File: src/rtl/uart_alu_ctrl.sv
// Packet sequencer between uart_rx and uart_tx: echoes payloads or reduces 32-bit operands (add/mul).
// Optional multiplier enabled by defining UART_ALU_MUL_EN; otherwise MulOpcode is an unknown command.
module uart_alu_ctrl #(
    parameter logic [7:0] EchoOpcode = 8'hEC,
    parameter logic [7:0] AddOpcode  = 8'hA0,
    parameter logic [7:0] MulOpcode  = 8'hA1
) (
    input  logic       clk_i,
    input  logic       reset_i,
    input  logic [7:0] rx_data_i,
    input  logic       rx_valid_i,
    output logic       rx_ready_o,
    output logic [7:0] tx_data_o,
    output logic       tx_valid_o,
    input  logic       tx_ready_i,
    output logic       busy_o,
    output logic       err_o
);

`ifdef UART_ALU_MUL_EN
    localparam bit MulEnabled = 1'b1;
`else
    localparam bit MulEnabled = 1'b0;
`endif

    typedef enum logic [3:0] {
        HDR0, HDR1, HDR2, HDR3, ECHO_RX, ECHO_TX, ACC, SEND, DRAIN
    } state_t;

    state_t      state;
    logic [7:0]  opcode;
    logic [7:0]  len_lo;
    logic [15:0] cnt;
    logic [31:0] acc;
    logic [23:0] op_sr;
    logic [1:0]  byte_idx;
    logic [1:0]  send_idx;
`ifdef UART_ALU_MUL_EN
    logic        first_op;
`endif

    logic        rx_hs, tx_hs;
    logic [15:0] len_full, pay_len;
    logic        is_echo, is_mul, is_acc_op, is_known;
    logic [31:0] operand, acc_next;

    assign rx_hs     = rx_valid_i && rx_ready_o;
    assign tx_hs     = tx_valid_o && tx_ready_i;
    assign len_full  = {rx_data_i, len_lo};
    assign pay_len   = (len_full < 16'd4) ? 16'd0 : len_full - 16'd4;
    assign is_echo   = (opcode == EchoOpcode);
    assign is_mul    = (opcode == MulOpcode);
    assign is_acc_op = (opcode == AddOpcode) || (MulEnabled && is_mul);
    assign is_known  = is_echo || is_acc_op;
    assign busy_o    = (state != HDR0);
    assign operand   = {rx_data_i, op_sr};

    // Accumulator update for the operand completing on this rx byte.
    always_comb begin
        acc_next = acc + operand;
`ifdef UART_ALU_MUL_EN
        if (is_mul) begin
            acc_next = first_op ? operand : acc * operand;
        end
`endif
    end

    always_comb begin
        rx_ready_o = 1'b0;
        case (state)
            HDR0, HDR1, HDR2, HDR3, ECHO_RX, ACC, DRAIN: rx_ready_o = 1'b1;
            default:                                    rx_ready_o = 1'b0;
        endcase
    end

    // Main sequencer; tx_data_o/tx_valid_o are loaded on the edge that enters ECHO_TX or SEND.
    always_ff @(posedge clk_i or posedge reset_i) begin
        if (reset_i) begin
            state      <= HDR0;
            opcode     <= 8'h00;
            len_lo     <= 8'h00;
            cnt        <= 16'h0000;
            acc        <= 32'h0;
            op_sr      <= 24'h0;
            byte_idx   <= 2'd0;
            send_idx   <= 2'd0;
            tx_data_o  <= 8'h00;
            tx_valid_o <= 1'b0;
            err_o      <= 1'b0;
`ifdef UART_ALU_MUL_EN
            first_op   <= 1'b1;
`endif
        end else begin
            case (state)
                HDR0: if (rx_hs) begin
                    opcode <= rx_data_i;
                    err_o  <= 1'b0;
                    state  <= HDR1;
                end
                HDR1: if (rx_hs) state <= HDR2;
                HDR2: if (rx_hs) begin
                    len_lo <= rx_data_i;
                    state  <= HDR3;
                end
                HDR3: if (rx_hs) begin
                    cnt      <= pay_len;
                    acc      <= 32'h0;
                    byte_idx <= 2'd0;
`ifdef UART_ALU_MUL_EN
                    first_op <= 1'b1;
`endif
                    if (len_full < 16'd4 || !is_known) err_o <= 1'b1;
                    if (is_acc_op) begin
                        if (pay_len == 16'd0) begin
                            state      <= SEND;
                            send_idx   <= 2'd0;
                            tx_data_o  <= 8'h00;
                            tx_valid_o <= 1'b1;
                        end else begin
                            state <= ACC;
                        end
                    end else if (pay_len == 16'd0) begin
                        state <= HDR0;
                    end else if (is_echo) begin
                        state <= ECHO_RX;
                    end else begin
                        state <= DRAIN;
                    end
                end
                ECHO_RX: if (rx_hs) begin
                    tx_data_o  <= rx_data_i;
                    tx_valid_o <= 1'b1;
                    cnt        <= cnt - 16'd1;
                    state      <= ECHO_TX;
                end
                ECHO_TX: if (tx_hs) begin
                    tx_valid_o <= 1'b0;
                    state      <= (cnt == 16'd0) ? HDR0 : ECHO_RX;
                end
                ACC: if (rx_hs) begin
                    cnt      <= cnt - 16'd1;
                    byte_idx <= byte_idx + 2'd1;
                    op_sr    <= {rx_data_i, op_sr[23:8]};
                    if (byte_idx == 2'd3) begin
                        acc <= acc_next;
`ifdef UART_ALU_MUL_EN
                        first_op <= 1'b0;
`endif
                    end
                    // Last payload byte: an incomplete trailing operand is dropped and flagged.
                    if (cnt == 16'd1) begin
                        state      <= SEND;
                        send_idx   <= 2'd0;
                        tx_valid_o <= 1'b1;
                        tx_data_o  <= (byte_idx == 2'd3) ? acc_next[7:0] : acc[7:0];
                        if (byte_idx != 2'd3) err_o <= 1'b1;
                    end
                end
                SEND: if (tx_hs) begin
                    if (send_idx == 2'd3) begin
                        tx_valid_o <= 1'b0;
                        state      <= HDR0;
                    end else begin
                        send_idx <= send_idx + 2'd1;
                        case (send_idx)
                            2'd0:    tx_data_o <= acc[15:8];
                            2'd1:    tx_data_o <= acc[23:16];
                            default: tx_data_o <= acc[31:24];
                        endcase
                    end
                end
                DRAIN: if (rx_hs) begin
                    cnt <= cnt - 16'd1;
                    if (cnt == 16'd1) state <= HDR0;
                end
                default: state <= HDR0;
            endcase
        end
    end

endmodule

File: config.mk
export PLATFORM = ihp-sg13g2
export DESIGN_NAME = uart_alu_ctrl
export DESIGN_NICKNAME = d
export VERILOG_FILES = /design/src/rtl/uart_alu_ctrl.sv
export SDC_FILE = /design/constraint.sdc
export NUM_CORES = 1
export LEC_CHECK = 0
export BUFFER_PORTS_ARGS = -buffer_cell sg13g2_buf_2
export CORE_MARGIN = 22
export CORE_UTILIZATION = 55
export DETAILED_ROUTE_END_ITERATION = 6
export GPL_ROUTABILITY_DRIVEN = 0
export PLACE_DENSITY_LB_ADDON = 0.1
export SETUP_SLACK_MARGIN = 0.5
export SYNTH_ARGS = -nofsm -noshare
export SYNTH_HDL_FRONTEND = slang
export SYNTH_SLANG_ARGS = --single-unit
File: constraint.sdc
create_clock -name clk_i -period 3 [get_ports clk_i]
set_input_delay 0.6 -clock clk_i [delete_from_list [all_inputs] [get_ports clk_i]]
set_output_delay 0.6 -clock clk_i [all_outputs]
set_load 0.02 [all_outputs]
File: ihp-sg13g2_excerpts/config.mk
# Some lines of ihp-sg13g2/config.mk
# A value set with ?= is a default, which the design's own settings replace.
export DONT_USE_CELLS += \
sg13g2_lgcp_1 \
sg13g2_sighold \
sg13g2_slgcp_1 \
sg13g2_dfrbp_2
export IO_PLACER_V ?= Metal2
export IO_PLACER_H ?= Metal3
export MIN_ROUTING_LAYER    ?= Metal2
export MAX_ROUTING_LAYER    ?= Metal5
File: ihp-sg13g2_excerpts/tech.lef
# Some lines of ihp-sg13g2/lef/sg13g2_tech.lef
LAYER Metal1
  TYPE ROUTING ;
  DIRECTION HORIZONTAL ;
  PITCH 0.42 ;
  WIDTH 0.16 ;
END Metal1
LAYER Metal2
  TYPE ROUTING ;
  DIRECTION VERTICAL ;
  PITCH 0.48 ;
  WIDTH 0.20 ;
END Metal2
LAYER Metal3
  TYPE ROUTING ;
  DIRECTION HORIZONTAL ;
  PITCH 0.42 ;
  WIDTH 0.20 ;
END Metal3
LAYER Metal4
  TYPE ROUTING ;
  DIRECTION VERTICAL ;
  PITCH 0.48 ;
  WIDTH 0.20 ;
END Metal4
LAYER Metal5
  TYPE ROUTING ;
  DIRECTION HORIZONTAL ;
  PITCH 0.42 ;
  WIDTH 0.20 ;
END Metal5
# Some lines of ihp-sg13g2/lef/sg13g2_stdcell.lef
SITE CoreSite
  CLASS CORE ;
  SIZE 0.48 BY 3.78 ;
END CoreSite
File: ihp-sg13g2_excerpts/setRC.tcl
# Some lines of ihp-sg13g2/setRC.tcl
# kohm/um and pF/um, for estimates until the routed wires are extracted.
set_layer_rc -layer Metal2 -resistance 2.53519E-03 -capacitance 1.69121E-04
set_layer_rc -layer Metal3 -resistance 1.54329E-03 -capacitance 1.82832E-04
set_layer_rc -layer Metal4 -resistance 6.31424E-04 -capacitance 1.66454E-04
set_layer_rc -layer Metal5 -resistance 6.84051E-04 -capacitance 8.57431E-05
set_wire_rc -signal -resistance 2.07259E-03 -capacitance 1.73072E-04
set_wire_rc -clock -resistance 2.48603E-03 -capacitance 1.44812E-04
File: ihp-sg13g2_excerpts/cells.lib
/* An excerpt, not the whole library; the values are those that the flow read. It holds, for a
   selection of cell families, the type with the most instances after synthesis (run 1). Some cells
   of the worst setup path after synthesis (run 1) are included. Delay tables are given for some
   arcs of that path, cut to the rows and columns near its slews and loads. Other cells, attributes
   and tables are omitted. */
/* ihp-sg13g2/lib/sg13g2_stdcell_typ_1p20V_25C.lib */
library (sg13g2_stdcell_typ_1p20V_25C) {
  delay_model : table_lookup;
  capacitive_load_unit (1,pf);
  leakage_power_unit : "1pW";
  time_unit : "1ns";
  voltage_unit : "1V";
  input_threshold_pct_fall : 50;
  input_threshold_pct_rise : 50;
  nom_temperature : 25;
  nom_voltage : 1.2;
  output_threshold_pct_fall : 50;
  output_threshold_pct_rise : 50;
  slew_lower_threshold_pct_fall : 20;
  slew_lower_threshold_pct_rise : 20;
  slew_upper_threshold_pct_fall : 80;
  slew_upper_threshold_pct_rise : 80;
  operating_conditions (sg13g2_stdcell_typ_1p20V_25C) {
    process : 1;
    temperature : 25;
    voltage : 1.2;
  }
  lu_table_template (TIMING_DELAY_7x7ds1) {
    variable_1 : input_net_transition;
    variable_2 : total_output_net_capacitance;
  }
  cell (sg13g2_a21oi_1) {
    area : 9.072;
    cell_leakage_power : 114.477;
    pin (Y) {
      direction : "output";
      function : "!((A1*A2)+B1)";
      max_capacitance : 0.3;
    }
    pin (A1) {
      direction : "input";
      capacitance : 0.00301392;
      rise_capacitance : 0.00298592;
      fall_capacitance : 0.00304192;
    }
    pin (A2) {
      direction : "input";
      capacitance : 0.00304949;
      rise_capacitance : 0.00309582;
      fall_capacitance : 0.00300316;
    }
    pin (B1) {
      direction : "input";
      capacitance : 0.00287829;
      rise_capacitance : 0.0029488;
      fall_capacitance : 0.00280779;
    }
  }
  cell (sg13g2_buf_4) {
    area : 14.5152;
    pin (X) {
      direction : "output";
      function : "A";
      max_capacitance : 1.2;
      timing () {
        related_pin : "A";
        timing_sense : positive_unate;
        timing_type : combinational;
        cell_fall (TIMING_DELAY_7x7ds1) {
          index_1 ("0.0186, 0.0966");
          index_2 ("0.001, 0.0936");
          values ( \
            "0.0624446, 0.126646", \
            "0.0998451, 0.165055" \
          );
        }
      }
    }
    pin (A) {
      direction : "input";
      capacitance : 0.00370215;
      rise_capacitance : 0.0038592;
      fall_capacitance : 0.00354511;
    }
  }
  cell (sg13g2_dfrbpq_1) {
    area : 48.9888;
    cell_leakage_power : 510.516;
    pin (Q) {
      direction : "output";
      function : "IQ";
      max_capacitance : 0.3;
    }
    pin (CLK) {
      direction : "input";
      capacitance : 0.00276968;
      rise_capacitance : 0.00296935;
      fall_capacitance : 0.00253673;
    }
    pin (D) {
      direction : "input";
      capacitance : 0.00141962;
      rise_capacitance : 0.00140953;
      fall_capacitance : 0.00142972;
    }
    pin (RESET_B) {
      direction : "input";
      capacitance : 0.00508666;
      rise_capacitance : 0.00509659;
      fall_capacitance : 0.00507838;
    }
    ff (IQ,IQN) {
      clear : "RESET_B'";
      clocked_on : "CLK";
      next_state : "D";
    }
  }
  cell (sg13g2_nand2_1) {
    area : 7.2576;
    cell_leakage_power : 81.2456;
    pin (Y) {
      direction : "output";
      function : "!(A*B)";
      max_capacitance : 0.3;
    }
    pin (A) {
      direction : "input";
      capacitance : 0.00288593;
      rise_capacitance : 0.00292764;
      fall_capacitance : 0.00284422;
    }
    pin (B) {
      direction : "input";
      capacitance : 0.00297812;
      rise_capacitance : 0.00309603;
      fall_capacitance : 0.0028602;
    }
  }
  cell (sg13g2_nor4_1) {
    area : 10.8864;
    pin (Y) {
      direction : "output";
      function : "!(A+B+C+D)";
      max_capacitance : 0.3;
      timing () {
        related_pin : "D";
        timing_sense : negative_unate;
        timing_type : combinational;
        cell_rise (TIMING_DELAY_7x7ds1) {
          index_1 ("0.0186, 0.0966, 0.174");
          index_2 ("0.001, 0.0234, 0.039");
          values ( \
            "0.0712824, 0.340684, 0.524092", \
            "0.0957404, 0.36616, 0.550425", \
            "0.114737, 0.393262, 0.577371" \
          );
        }
      }
    }
    pin (A) {
      direction : "input";
      capacitance : 0.00298675;
      rise_capacitance : 0.0029524;
      fall_capacitance : 0.00302109;
    }
    pin (B) {
      direction : "input";
      capacitance : 0.003003;
      rise_capacitance : 0.00299387;
      fall_capacitance : 0.00301212;
    }
    pin (C) {
      direction : "input";
      capacitance : 0.00297233;
      rise_capacitance : 0.00298617;
      fall_capacitance : 0.00295848;
    }
    pin (D) {
      direction : "input";
      capacitance : 0.00283259;
      rise_capacitance : 0.00292446;
      fall_capacitance : 0.00274073;
    }
  }
  cell (sg13g2_o21ai_1) {
    area : 9.072;
    cell_leakage_power : 126.64;
    pin (Y) {
      direction : "output";
      function : "!((A1+A2)*B1)";
      max_capacitance : 0.3;
      timing () {
        related_pin : "A1";
        timing_sense : negative_unate;
        timing_type : combinational;
        cell_rise (TIMING_DELAY_7x7ds1) {
          index_1 ("0.0186, 0.0966");
          index_2 ("0.001, 0.0234, 0.039");
          values ( \
            "0.0668415, 0.223627, 0.330984", \
            "0.0953483, 0.256032, 0.363672" \
          );
        }
      }
    }
    pin (A1) {
      direction : "input";
      capacitance : 0.00337155;
      rise_capacitance : 0.00346418;
      fall_capacitance : 0.00327892;
    }
    pin (A2) {
      direction : "input";
      capacitance : 0.0033406;
      rise_capacitance : 0.00352754;
      fall_capacitance : 0.00315366;
    }
    pin (B1) {
      direction : "input";
      capacitance : 0.00320963;
      rise_capacitance : 0.00329962;
      fall_capacitance : 0.00311964;
    }
  }
  cell (sg13g2_or2_1) {
    area : 9.072;
    pin (X) {
      direction : "output";
      function : "(A+B)";
      max_capacitance : 0.3;
      timing () {
        related_pin : "A";
        timing_sense : positive_unate;
        timing_type : combinational;
        cell_fall (TIMING_DELAY_7x7ds1) {
          index_1 ("0.0186, 0.0966");
          index_2 ("0.001, 0.0234");
          values ( \
            "0.0927283, 0.157376", \
            "0.122088, 0.187558" \
          );
        }
      }
    }
    pin (A) {
      direction : "input";
      capacitance : 0.00246875;
      rise_capacitance : 0.0024593;
      fall_capacitance : 0.00247819;
    }
    pin (B) {
      direction : "input";
      capacitance : 0.00229712;
      rise_capacitance : 0.00234896;
      fall_capacitance : 0.00224527;
    }
  }
}
Word level (Yosys, flattened, before mapping)

Cells that the tools add are included.
W data, S select, Z words.

Flip-flop bits (word level): 106
Logic and storage cells: 146

Add/sub/neg operators: 5
Order comparisons: 1
Eq/ne operators: 34
Multiplexer cells: 66
Reduce and logical (&&, ||, !) cells: 29

Operators with widths:

| operator                | count |
|---|---|
| $mux W32                | 3 |
| $mux W8                 | 9 |
| $pmux W32 S2            | 1 |
| $mux W4                 | 15 |
| $mux W16                | 3 |
| $ne A2 B2 Y1 const B    | 19 |
| $pmux W4 S9             | 1 |
| $add A32 B32 Y32        | 1 |
| $logic_not A16 Y1       | 2 |
| $pmux W16 S2            | 1 |
| $pmux W8 S4             | 1 |
| $mux W2                 | 9 |
| $mux W1                 | 17 |
| $eq A16 B1 Y1 const B   | 1 |
| $eq A4 B3 Y1 const B    | 4 |
| $eq A8 B8 Y1 const B    | 2 |
| $lt A16 B3 Y1 const B   | 1 |
| $pmux W8 S2             | 1 |
| $sub A16 B1 Y16 const B | 1 |
| $sub A16 B3 Y16 const B | 1 |
| $reduce_and A12 Y1      | 1 |
| $reduce_and A10 Y1      | 1 |
| $reduce_and A9 Y1       | 1 |
| $eq A4 B2 Y1 const B    | 2 |
| other kinds (27)        | 37 |

Depth between registers and ports, before layout

Gate-level depths: netlist (run 1).

Depth after elaboration: 7
Depth in mapped cells: 14
Mapped depth without buffers: 11

Worst setup path before layout (run 1)

Ideal clock, no wire load.

Path kind: in2reg
Start point: in rx_data_i[4]
End point: reg tx_data_o[1]
Library setup time: 0.129 ns
Arrival time: 1.944 ns
Path slack: 0.928 ns
Stages: 11
Cells stage by stage: buf_2 -> nor4_1 -> nand4_1 -> nor4_1 -> nand2_1 -> a22oi_1 -> o21ai_1 -> or2_1 -> buf_2 -> buf_4 -> o21ai_1

Longest elaborated chain between the ends: 5
Elaborated cells on any way between the ends: 6
Those cells by class: 1 x add/sub; 1 x order compare; 1 x eq/ne; 1 x mux; 2 x reduce/logical

RTL lines:

| what                                             | RTL line | source |
|---|---|---|
| from (decl)                                      | 10       | `input logic [7:0] rx_data_i,` |
| $sub A16 B3 Y16 or $lt A16 B3 Y1 (tied branches) | 50       | `assign pay_len = (len_full < 16'd4) ? 16'd0 : len_full - 16'd4;` |
| $mux W16 (*)                                     | 50       |  |
| $logic_not A16 Y1 (*)                            | 114      | `if (pay_len == 16'd0) begin` |
| $ne A2 B2 Y1 (no line) (*)                       | n/a      |  |
| $reduce_and A9 Y1 (no line) (*)                  | n/a      |  |
| to (signal assigned)                             | 131      | `tx_data_o <= rx_data_i;` |
| to (signal assigned)                             | 155      | `tx_data_o <= (byte_idx == 2'd3) ? acc_next[7:0] : acc[7:0];` |
| to (signal assigned)                             | 166      | `2'd0: tx_data_o <= acc[15:8];` |
| to (decl)                                        | 13       | `output logic [7:0] tx_data_o,` |

Mark *: on every way between the ends. The rest lies on a longest branch, timed or not.
A chain may end at the register's enable or synchronous reset.

Worst setup path after layout (run 1)

Start point: reg state[1]
End point: reg acc[22]

Longest elaborated chain between the ends: 6
Elaborated cells on any way between the ends: 16
Those cells by class: 9 x eq/ne; 2 x mux; 5 x reduce/logical

RTL lines:

| what                                 | RTL line | source |
|---|---|---|
| from (decl)                          | 30       | `state_t state;` |
| from (signal assigned)               | 138      | `state <= (cnt == 16'd0) ? HDR0 : ECHO_RX;` |
| $eq A4 B2 Y1 (tied with other cells) | 70, 94   |  |
| $reduce_or A7 Y1                     | 70       | `case (state)` |
| $mux W1                              | 70       |  |
| $logic_and A1 B1 Y1                  | 47       | `assign rx_hs = rx_valid_i && rx_ready_o;` |
| $ne A2 B2 Y1 (no line)               | n/a      |  |
| $reduce_and A4 Y1 (no line)          | n/a      |  |
| to (signal assigned)                 | 145      | `acc <= acc_next;` |
| to (decl)                            | 34       | `logic [31:0] acc;` |

Parallel ways exist; a longest one is shown, timed or not.

The excerpt's cells in the synthesized netlist (run 1)

Instances and area:

| cell type                     | count | area of all instances (um2) |
|---|---|---|
| o21ai_1                       | 122   | 1106.8 |
| dfrbpq_1                      | 106   | 5192.8 |
| nand2_1                       | 104   | 754.8 |
| a21oi_1                       | 76    | 689.5 |
| or2_1                         | 11    | 99.8 |
| nor4_1                        | 10    | 108.9 |
| buf_4                         | 3     | 43.5 |
| types not in the excerpt (32) | 537   | 5733.8 |
| total                         | 969   | 13729.9 |

Worst setup path after synthesis (run 1), arc by arc

Ideal clock, no wire load.

Path kind: in2reg
Input arrival: 0.6000 ns

Arcs:

| cell type | pins    | edge in and out | input slew (ns) | output load (pF) | cell delay (ns) |
|---|---|---|---|---|---|
| buf_2     | A to X  | fall to fall    | 0.0000          | 0.0268           | 0.0869 |
| nor4_1    | A to Y  | fall to rise    | 0.0527          | 0.0116           | 0.2536 |
| nand4_1   | B to Y  | rise to fall    | 0.2556          | 0.0027           | 0.1459 |
| nor4_1    | D to Y  | fall to rise    | 0.0986          | 0.0083           | 0.1841 |
| nand2_1   | B to Y  | rise to fall    | 0.2041          | 0.0062           | 0.1074 |
| a22oi_1   | A2 to Y | fall to rise    | 0.0953          | 0.0056           | 0.1185 |
| o21ai_1   | B1 to Y | rise to fall    | 0.0944          | 0.0055           | 0.0735 |
| or2_1     | A to X  | fall to fall    | 0.0569          | 0.0026           | 0.1117 |
| buf_2     | A to X  | fall to fall    | 0.0271          | 0.0197           | 0.0902 |
| buf_4     | A to X  | fall to fall    | 0.0430          | 0.0306           | 0.0948 |
| o21ai_1   | A1 to Y | fall to rise    | 0.0386          | 0.0014           | 0.0770 |

Arrival time: 1.9437 ns
Data required time: 2.8713 ns
Path slack: 0.9276 ns

==> results of run 1 <==
-- through the flow --
stage | worst slack [ps] | std cells | util, % | area [um^2]
2_1_floorplan | 928 | 969 | - | 13700
3_3_place_gp | 656 | 974 | 55.4 | 13600
3_5_place_dp | 606 | 974 | 55.4 | 13600
4_1_cts | 746 | 997 | 58.6 | 14300
5_1_grt | 608 | 997 | 58.6 | 14300
6_report | 805 | 997 | 58.6 | 14300
-- routing by layer --
layer	routed length (um)	vias up	track usage, %
Metal1	-	3486	-
Metal2	13500	3209	21.1
Metal3	13100	182	15.0
Metal4	901	0	0.0215
Metal5	0	-	0
-- kinds of logic after synthesis --
kind of cell	share of synthesized area (%)
multiplexers	5.15
AND/OR/NAND/NOR	22.8
XOR/XNOR	4.76
flip-flops	37.8
buffers and inverters	9.05
AO/OA/AOI/OAI	20.4
-- cells in the mapped netlist --
cell	n	area, um^2
sg13g2_nand3b_1	11	140
sg13g2_buf_16	1	45.4
sg13g2_and2_1	13	118
sg13g2_a221oi_1	9	131
sg13g2_buf_8	10	236
sg13g2_or2_2	2	21.8
sg13g2_inv_2	1	7.26
sg13g2_or3_1	12	152
sg13g2_nor3_1	32	290
sg13g2_nor2_1	55	399
sg13g2_and4_1	2	29.0
sg13g2_nor4_2	1	21.8
sg13g2_buf_4	3	43.5
sg13g2_or4_1	5	72.6
sg13g2_xnor2_1	29	421
sg13g2_nor2b_1	17	154
sg13g2_buf_2	21	191
sg13g2_o21ai_1	122	1110
sg13g2_nand3_1	31	281
sg13g2_a22oi_1	39	423
sg13g2_mux2_1	39	708
sg13g2_a21o_2	1	14.5
sg13g2_nand2_1	104	755
sg13g2_a21oi_2	2	29.0
sg13g2_a21oi_1	76	689
sg13g2_buf_1	67	486
sg13g2_inv_1	43	234
sg13g2_a21o_1	32	406
sg13g2_dfrbpq_1	106	5190
sg13g2_xor2_1	16	232
sg13g2_nand2b_2	1	14.5
sg13g2_nor2_2	1	10.9
sg13g2_nor3_2	1	16.3
sg13g2_nand4_1	14	152
sg13g2_nand2b_1	20	181
sg13g2_or2_1	11	99.8
sg13g2_and3_1	8	102
sg13g2_nor4_1	10	109
sg13g2_nor2b_2	1	12.7
-- worst min-delay path by stage --
stage                    from         to  slack (ps)  cells past startpoint
finish              opcode[7]  opcode[7]         290                      2
global route        opcode[7]  opcode[7]         300                      2
CTS                 opcode[7]  opcode[7]         290                      2
detailed placement  opcode[7]  opcode[7]         280                      2
global placement    opcode[7]  opcode[7]         280                      2
floorplan           opcode[7]  opcode[7]         260                      2
-- worst min-delay path: stages, from the launching register on --
cell and delay (ps):
sg13g2_dfrbpq_1 180, sg13g2_nand2_1 30, sg13g2_o21ai_1 40
-- cell type report --
| type | count | share of cell area (%) |
|---|---|---|
| repair buffers | 107 | 5.73 |
| multi-input cells | 717 | 50.9 |
| clock buffers | 17 | 5.23 |
| clock inverters | 6 | 0.228 |
| inverters | 44 | 1.70 |
| flip-flops and latches | 106 | 36.2 |
-- state kept, by name, summed over array words and instances, names as in the netlist, 4 cells and up --
signal	count
opcode	8
op_sr	24
tx_data_o	8
len_lo	8
state	4
cnt	16
acc	32
-- timing repair --
item,CTS,global route
resized for setup,0,1
endpoints found under the setup margin,0,4
setup buffers,0,0
-- power by group through the flow --
stage                     clock network (uW)  registers (uW)  logic [uW]
final                                   1220            2500         998
after CTS                               1240            2500         994
after global placement                     0            2510         965
after detailed placement                   0            2520         986
after global routing                    1290            2530        1110
after floorplan                            0            2450         819
==> results by stage, run 1 <==
STA:
- The smallest clock period supported by the final layout is computed as 2200 ps.
- The transition time at the pin with the least slew margin is a little under 500 ps.
- In the finished design, the share of the clock period the worst path needs comes to around 73%.
- Across the routed clock network, the largest skew measured is 13.1 ps.
- The setup TNS is 0 ps.
- The worst slew slack as a fraction of its limit is between 80% and 90%.
- The max-fanout violation count is 1.
- The upper clock frequency limit is between 400 and 500 MHz.
- Hold is met by 286 ps.
- The total setup violations reported at the end of the flow is 0.
- Setup repair after global routing left no endpoint under its margin.
- The number of failing hold endpoints at the final stage is 0.
- The number of max-slew violations in the final report was 0.

Global route:
- The number of antenna violations at the first check in global routing is 0.
- The overall overflow remaining after global route is 0.
- The wire length of the first global-routing pass is 43300 um.
- The pin count of the biggest net entering global routing is 17.
- The via count of the first global-routing pass is between 6000 and 7000.
- The overall global routing resource usage is between 8 and 9%.

Cells and area:
- The commonest non-fill, non-tap cell in the layout is sg13g2_o21ai_1.
- The number of inserted filler cells in the final layout is between 1000 and 1500.
- The proportion of layout cells with a drive suffix above 1 is between 5 and 6%.
- The number of diodes added for antenna fixing is 0.
- After the last flow step, the layout net total stands at 1005.
- From synthesis to final layout, the design area changed by 4.43%.
- Registers take roughly 5200 um^2.
- The library cells used most frequently in the layout, excluding fill and tap cells, are sg13g2_o21ai_1, sg13g2_dfrbpq_1, sg13g2_nand2_1.
- The multi-input combinational cells in the finished layout cover a total of between 7000 and 8000 um^2.

Run status:
- The flow ran to the end, but the final reports show violations.
- The final reports fail on fanout limit.

Setup path:
- The signal on the critical path passes through nor2b_1 > nand3_1 > nand2_1 > nand2_1 > buf_1 > or2_1 > buf_1 > a21o_1 > a21o_1.
- In this run the critical register-to-register path is launched from state[1].
- The critical path runs through a total of 9 cells.
- The worst flop-to-flop path endpoint is acc[22].
- In this design, the largest share of critical-path delay is due to simple AND/OR/NAND/NOR gates.
- For the worst flop-to-flop path, the logic depth is 9.
- The register-to-register setup slack is about 800 ps.
- For the worst setup path, the data arrival time is about 2400 ps.
- For this run, the slowest stage of the critical path takes 320 ps.
- The number of buffer and inverter stages on the critical path is 2.
- On the critical path, the stage with the largest delay is an instance of sg13g2_nand3_1.
- The worst setup path is launched from a flop.
- At the worst endpoint, the required time is around 3200 ps.
- The critical path starts at state[1].
- The capture point of the critical path is acc[22].
- The worst setup path is captured at a flop.
- The worst setup path category is flop to flop.
- The peak fanout along the critical path is 8.

Logic synthesis:
- The share of the yosys chip area belonging to registers is 37.8%.
- For this run, the number of Yosys warnings is 1.
- The number of nets in the synthesized netlist is a little under 1000.
- The synthesized instance count is a little under 1000.
- The flip-flop and latch count after synthesis is about 110.
- The number of unique standard cell types used by synthesis is 39.
- The area of the mapped netlist is roughly 14000 um^2.
- The post-synthesis area per instance is approximately 14 um^2.

Pwr:
- The analysis attributes to cell leakage a power of around 0.7 uW.
- The net switching power is between 1000 and 1500 uW.
- The share of total power dissipated in the clock network is about a quarter.
- In this run, the combinational gates consume a little over a fifth of the power.
- The post-route total power is 4730 uW.
- The power density over cell area is approximately 330 nW/um^2.
- The worst IR drop on VDD is 0.00904 V.
- In this run, flip-flops and latches consume roughly 53% of the power.
- The internal power of the cells totals around 3500 uW.
- The share of total power consumed by net switching is about a quarter.

Clock tree:
- The clock insertion delay at the later pin of the skew report is 310 ps.
- The number of sinks on the clock net is 106.
- The number of CTS-inserted buffers is 17.
- Buffers inserted to repair hold after CTS numbered 0.
- TritonCTS built the clock tree.
- The buffer levels on the longest clock path is 2.
- In this run the clock root is driven by a sg13g2_buf_8.
- The H-tree depth is 4.
- After clock tree synthesis, the clock-pin slew on the worst setup and hold paths is about 30 ps.

Floorplanning:
- The die is 202 um wide.
- Across the placement rows, the number of tap cells is 0.
- The area of the die is around 41000 um^2.
- The count of standard-cell rows is 41.
- The height of the die is 202 um.
- In this run the standard cell core region covers 24500 um^2.
- The number of top-level pins is 24.
- The starting density of the core is a little under three fifths.

Place:
- During placement, the flow inserted port buffers numbering 23.
- The half-perimeter wire length after placement is roughly 21000 um.

Drt:
- The aggregate routed wire length is roughly 27000 um.
- The count of routing violations after the opening detailed-route iteration is about 400.
- The via density per instance is 6.90.
- The number of vias in the routed layout is between 6000 and 7000.
- The residual DRC count is 0.
- The first-pass iteration count of the detailed router is 5.
- Dividing the detail-routed wire length by the instance count gives approximately 28 um.
- The post-detailed-route count of antenna-violating nets is 0.

Hold path:
- The worst hold-check path type is flop to flop.

Job:
- The number of maximum-capacitance violations is 0.
Power figures use the tool's default switching activity.
==> run 2, diff against run 1 <==
clock period = 1.95 ns   (was 3 ns; I/O delays follow)
==> run 2 against run 1 <==
The run still ends with fanout limit unresolved. Clock-buffer cell count increased by 9. Register-to-register slack worse by 800 ps. Sequential power rose by 56%. Fmax increased by 13%. Critical path depth grew 5. Non-clock buffer count increased by 174. Clock power grew 61%. Worst hold slack got worse by 5.0 ps. Largest power group unchanged.
==> results by stage, run 2 (synthesized netlist as in run 1, its figures left out) <==
Run status:
- The flow ran to the end, but the final reports show violations.
- The final reports fail on fanout limit.

Setup path:
- Among all stages on the critical path, the largest delay is contributed by sg13g2_dfrbpq_2.
- The data arrival time of the critical path is 2120 ps (-260 ps).
- Tracing the worst setup path back leads to its startpoint at op_sr[1].
- The register-to-register setup slack came to 1 ps (-800 ps).
- The maximum cell stage delay along the critical path is 190 ps (-130 ps).
- The category of the worst setup path capture point is a flop.
- Traced cell by cell, the critical path runs through a22oi_1 > a221oi_1 > or3_1 > a21oi_2 > a21oi_2 > buf_1 > a21o_2 > o21ai_1 > buf_2 > buf_8 > nand4_1 > a21o_1 > a21o_1 > a22oi_1.
- The worst-case reg-to-reg path depth is 14 (+5).
- The startpoint type of the worst setup path is a flop.
- The peak fanout along the critical path is 4 (-4).
- The worst setup path category is flop to flop.
- The startpoint identified for the worst register-to-register timing path is op_sr[1].
- The endpoint identified for the worst register-to-register timing path is acc[18].
- The number of buffer and inverter stages on the critical path is 3 (+1).
- The family of cells with the greatest summed delay on the critical path is compound AO/OA/AOI/OAI gates.
- The required time at the worst-slack endpoint was 2120 ps (-1060 ps).

Clock tree:
- The buffer cell driving the clock tree root is sg13g2_buf_8.
- The clock insertion delay at the later pin of the skew report came to 310 ps (about the same).
- The H-tree depth is 4 (unchanged).
- The clock edge transition at the registers on the reported setup and hold paths is 30 ps (about the same).
- The number of CTS-inserted buffers is 17 (unchanged).
- The buffer levels on the longest clock path is 2 (unchanged).
- TritonCTS built the clock tree.
- The number of sinks on the clock net is 106 (unchanged).
- The cts-stage hold buffer count is 0 (unchanged).

Global route:
- The number of antenna violations at the first check in global routing was 0 (unchanged).
- The pin count of the biggest net entering global routing is 17 (unchanged).
- The overall overflow remaining after global route is 0 (unchanged).
- The wire length of the first global-routing pass is 48000 um (+11%).
- The overall global routing resource usage is 9.89% (+1.0 points).
- The via count of the first global-routing pass came to 7325 (+8.0%).

Floorplanning:
- The area of the die is 40800 um^2 (unchanged).
- The height of the die is 202 um (unchanged).
- The starting density of the core is 56.1% (unchanged).
- The count of standard-cell rows is 41 (unchanged).
- The width of the die is 202 um (unchanged).
- The well tap count came to 0 (unchanged).
- The core outline area is 24500 um^2 (unchanged).
- The number of top-level pins was 24 (unchanged).

STA:
- The worst clock skew on the final layout is 12.6 ps (-0.480 ps).
- The final critical-path setup slack is 1.10 ps (-804 ps).
- The number of failing hold endpoints at the final stage is 0 (unchanged).
- The number of max-slew violations in the final report came to 0 (unchanged).
- The total setup violations reported at the end of the flow is 0 (unchanged).
- The upper clock frequency limit is 513 MHz (+13%).
- The worst slew slack as a fraction of its limit is 90.2% (+9.9 points).
- Setup repair after global routing could not meet its margin everywhere.
- The max-fanout violation count is 1 (unchanged).
- The minimum hold slack was 281 ps (-4.97 ps).
- The transition time at the pin with the least slew margin is 246 ps (-248 ps).
- The time the final worst path needs with I/O delays and setup is 1950 ps (-246 ps).
- The setup TNS is 0 ps (unchanged).
- The share of the cycle needed by the critical path after routing is 99.9% (+27 points).

Cells and area:
- The sequential cell area came to 5250 um^2 (+1.1%).
- The largest registers in the layout are acc (32), op_sr (24), cnt (16).
- The number of inserted filler cells in the final layout is 1232 (-8.1%).
- The post-synthesis to final-layout area growth is 20.0%.
- The proportion of layout cells with a drive suffix above 1 came to 18.6% (+13 points).
- The library cells used most frequently in the layout, excluding fill and tap cells, are sg13g2_buf_1, sg13g2_o21ai_1, sg13g2_nand2_1.
- The final standard cell utilization of the core was 67.3% (+8.7 points).
- The total non-filler cell area in the finished layout was 16500 um^2 (+15%).
- The number of diodes added for antenna fixing came to 0 (unchanged).
- The flip-flop count of the largest register, all copies and words added is 32 (unchanged).
- Ranked by flip-flop count, first place goes to acc.
- The area of the multi-input gates is 7670 um^2 (+5.0%).
- The net count of the finished layout is 1179 (+17%).
- The commonest non-fill, non-tap cell in the layout is sg13g2_buf_1.

Hold path:
- The startpoint of the worst hold path is opcode[7].
- The worst hold path belongs to the class flop to flop.
- The end point of the most critical hold path is opcode[7].
- The number of instances on the worst hold path came to 2 (unchanged).

Place:
- The placed instance area was 14200 um^2 (+4.8%).
- The half-perimeter wire length after placement is 23000 um (+7.5%).
- The total of buffers placed on input and output ports is 23 (unchanged).
- The post-placement setup slack came to -5.34 ps (-612 ps).

Pwr:
- The power density over cell area was 484 nW/um^2 (+47%).
- The static leakage is 0.595 uW (-15%).
- The worst IR drop on VDD is 0.0162 V (+79%).

Drt:
- The post-detailed-route count of antenna-violating nets was 0 (unchanged).
- The count of routing violations after the opening detailed-route iteration is 568 (+39%).
- The via density per instance was 6.65 (-3.6%).
- The residual DRC count is 0 (unchanged).
- The aggregate routed wire length came to 31800 um (+16%).
- The first-pass iteration count of the detailed router came to 5 (unchanged).
- The number of vias in the routed layout is 7845 (+14%).
- The average wire per standard cell was 26.9 um (-2.1%).

Job:
- The number of maximum-capacitance violations is 0 (unchanged).
## run 2: where the power goes
part	switching, uW	internal, uW	total (uW)
Sequential	302	3590	3890
Combinational	1150	969	2120
Clock	671	1290	1960
Total	2120	5850	7980
## run 2: how the worst max path moves through the flow
stage / slack [ps] / endpoint / cells past startpoint
2_1_floorplan: 160 / acc[18] / 13
3_3_place_gp: 60 / acc[30] / 11
3_5_place_dp: -5 / acc[30] / 11
4_1_cts: 50 / acc[30] / 11
5_1_grt: -150 / acc[24] / 11
6_report: 1 / acc[18] / 14
## run 2: final cells by class
class                           count  area share (%)
Multi-Input combinational cell    717            46.5
Sequential cell                   106            31.9
Timing Repair Buffer              281            14.9
Clock buffer                       26            4.94
Inverter                           44            1.57
Clock inverter                      6           0.198
## run 2: repair_timing
item / CTS / global route
setup buffers: 65 / 54
pin swaps: 46 / 63
gates resized for setup: 58 / 84
setup endpoints to repair: 99 / 96
## run 2: worst register-to-register path, stage by stage (launching register included)
cell and delay [ps]:
sg13g2_dfrbpq_2 190, sg13g2_a22oi_1 130, sg13g2_a221oi_1 70, sg13g2_or3_1 190, sg13g2_a21oi_2 160, sg13g2_a21oi_2 100
sg13g2_buf_1 90, sg13g2_a21o_2 150, sg13g2_o21ai_1 100, sg13g2_buf_2 130, sg13g2_buf_8 80, sg13g2_nand4_1 120
sg13g2_a21o_1 140, sg13g2_a21o_1 110, sg13g2_a22oi_1 70
## run 2: metrics by stage
stage / instances / total power [uW]
finish: 1180 / 7980
global route: 1180 / 8300
CTS: 1126 / 7690
detailed placement: 1029 / 5540
global placement: 1029 / 5480
floorplan: 969 / 5150
## run 2: routing by layer
layer | wire, um | part of all wire, % | vias to the layer above | track usage (%)
Metal1 | - | - | 3853 | -
Metal4 | 1740 | 5.5 | 6 | 0.129
Metal5 | 33 | 0.10 | - | 0
Metal3 | 14100 | 44 | 358 | 15.7
Metal2 | 15900 | 50 | 3628 | 24.8
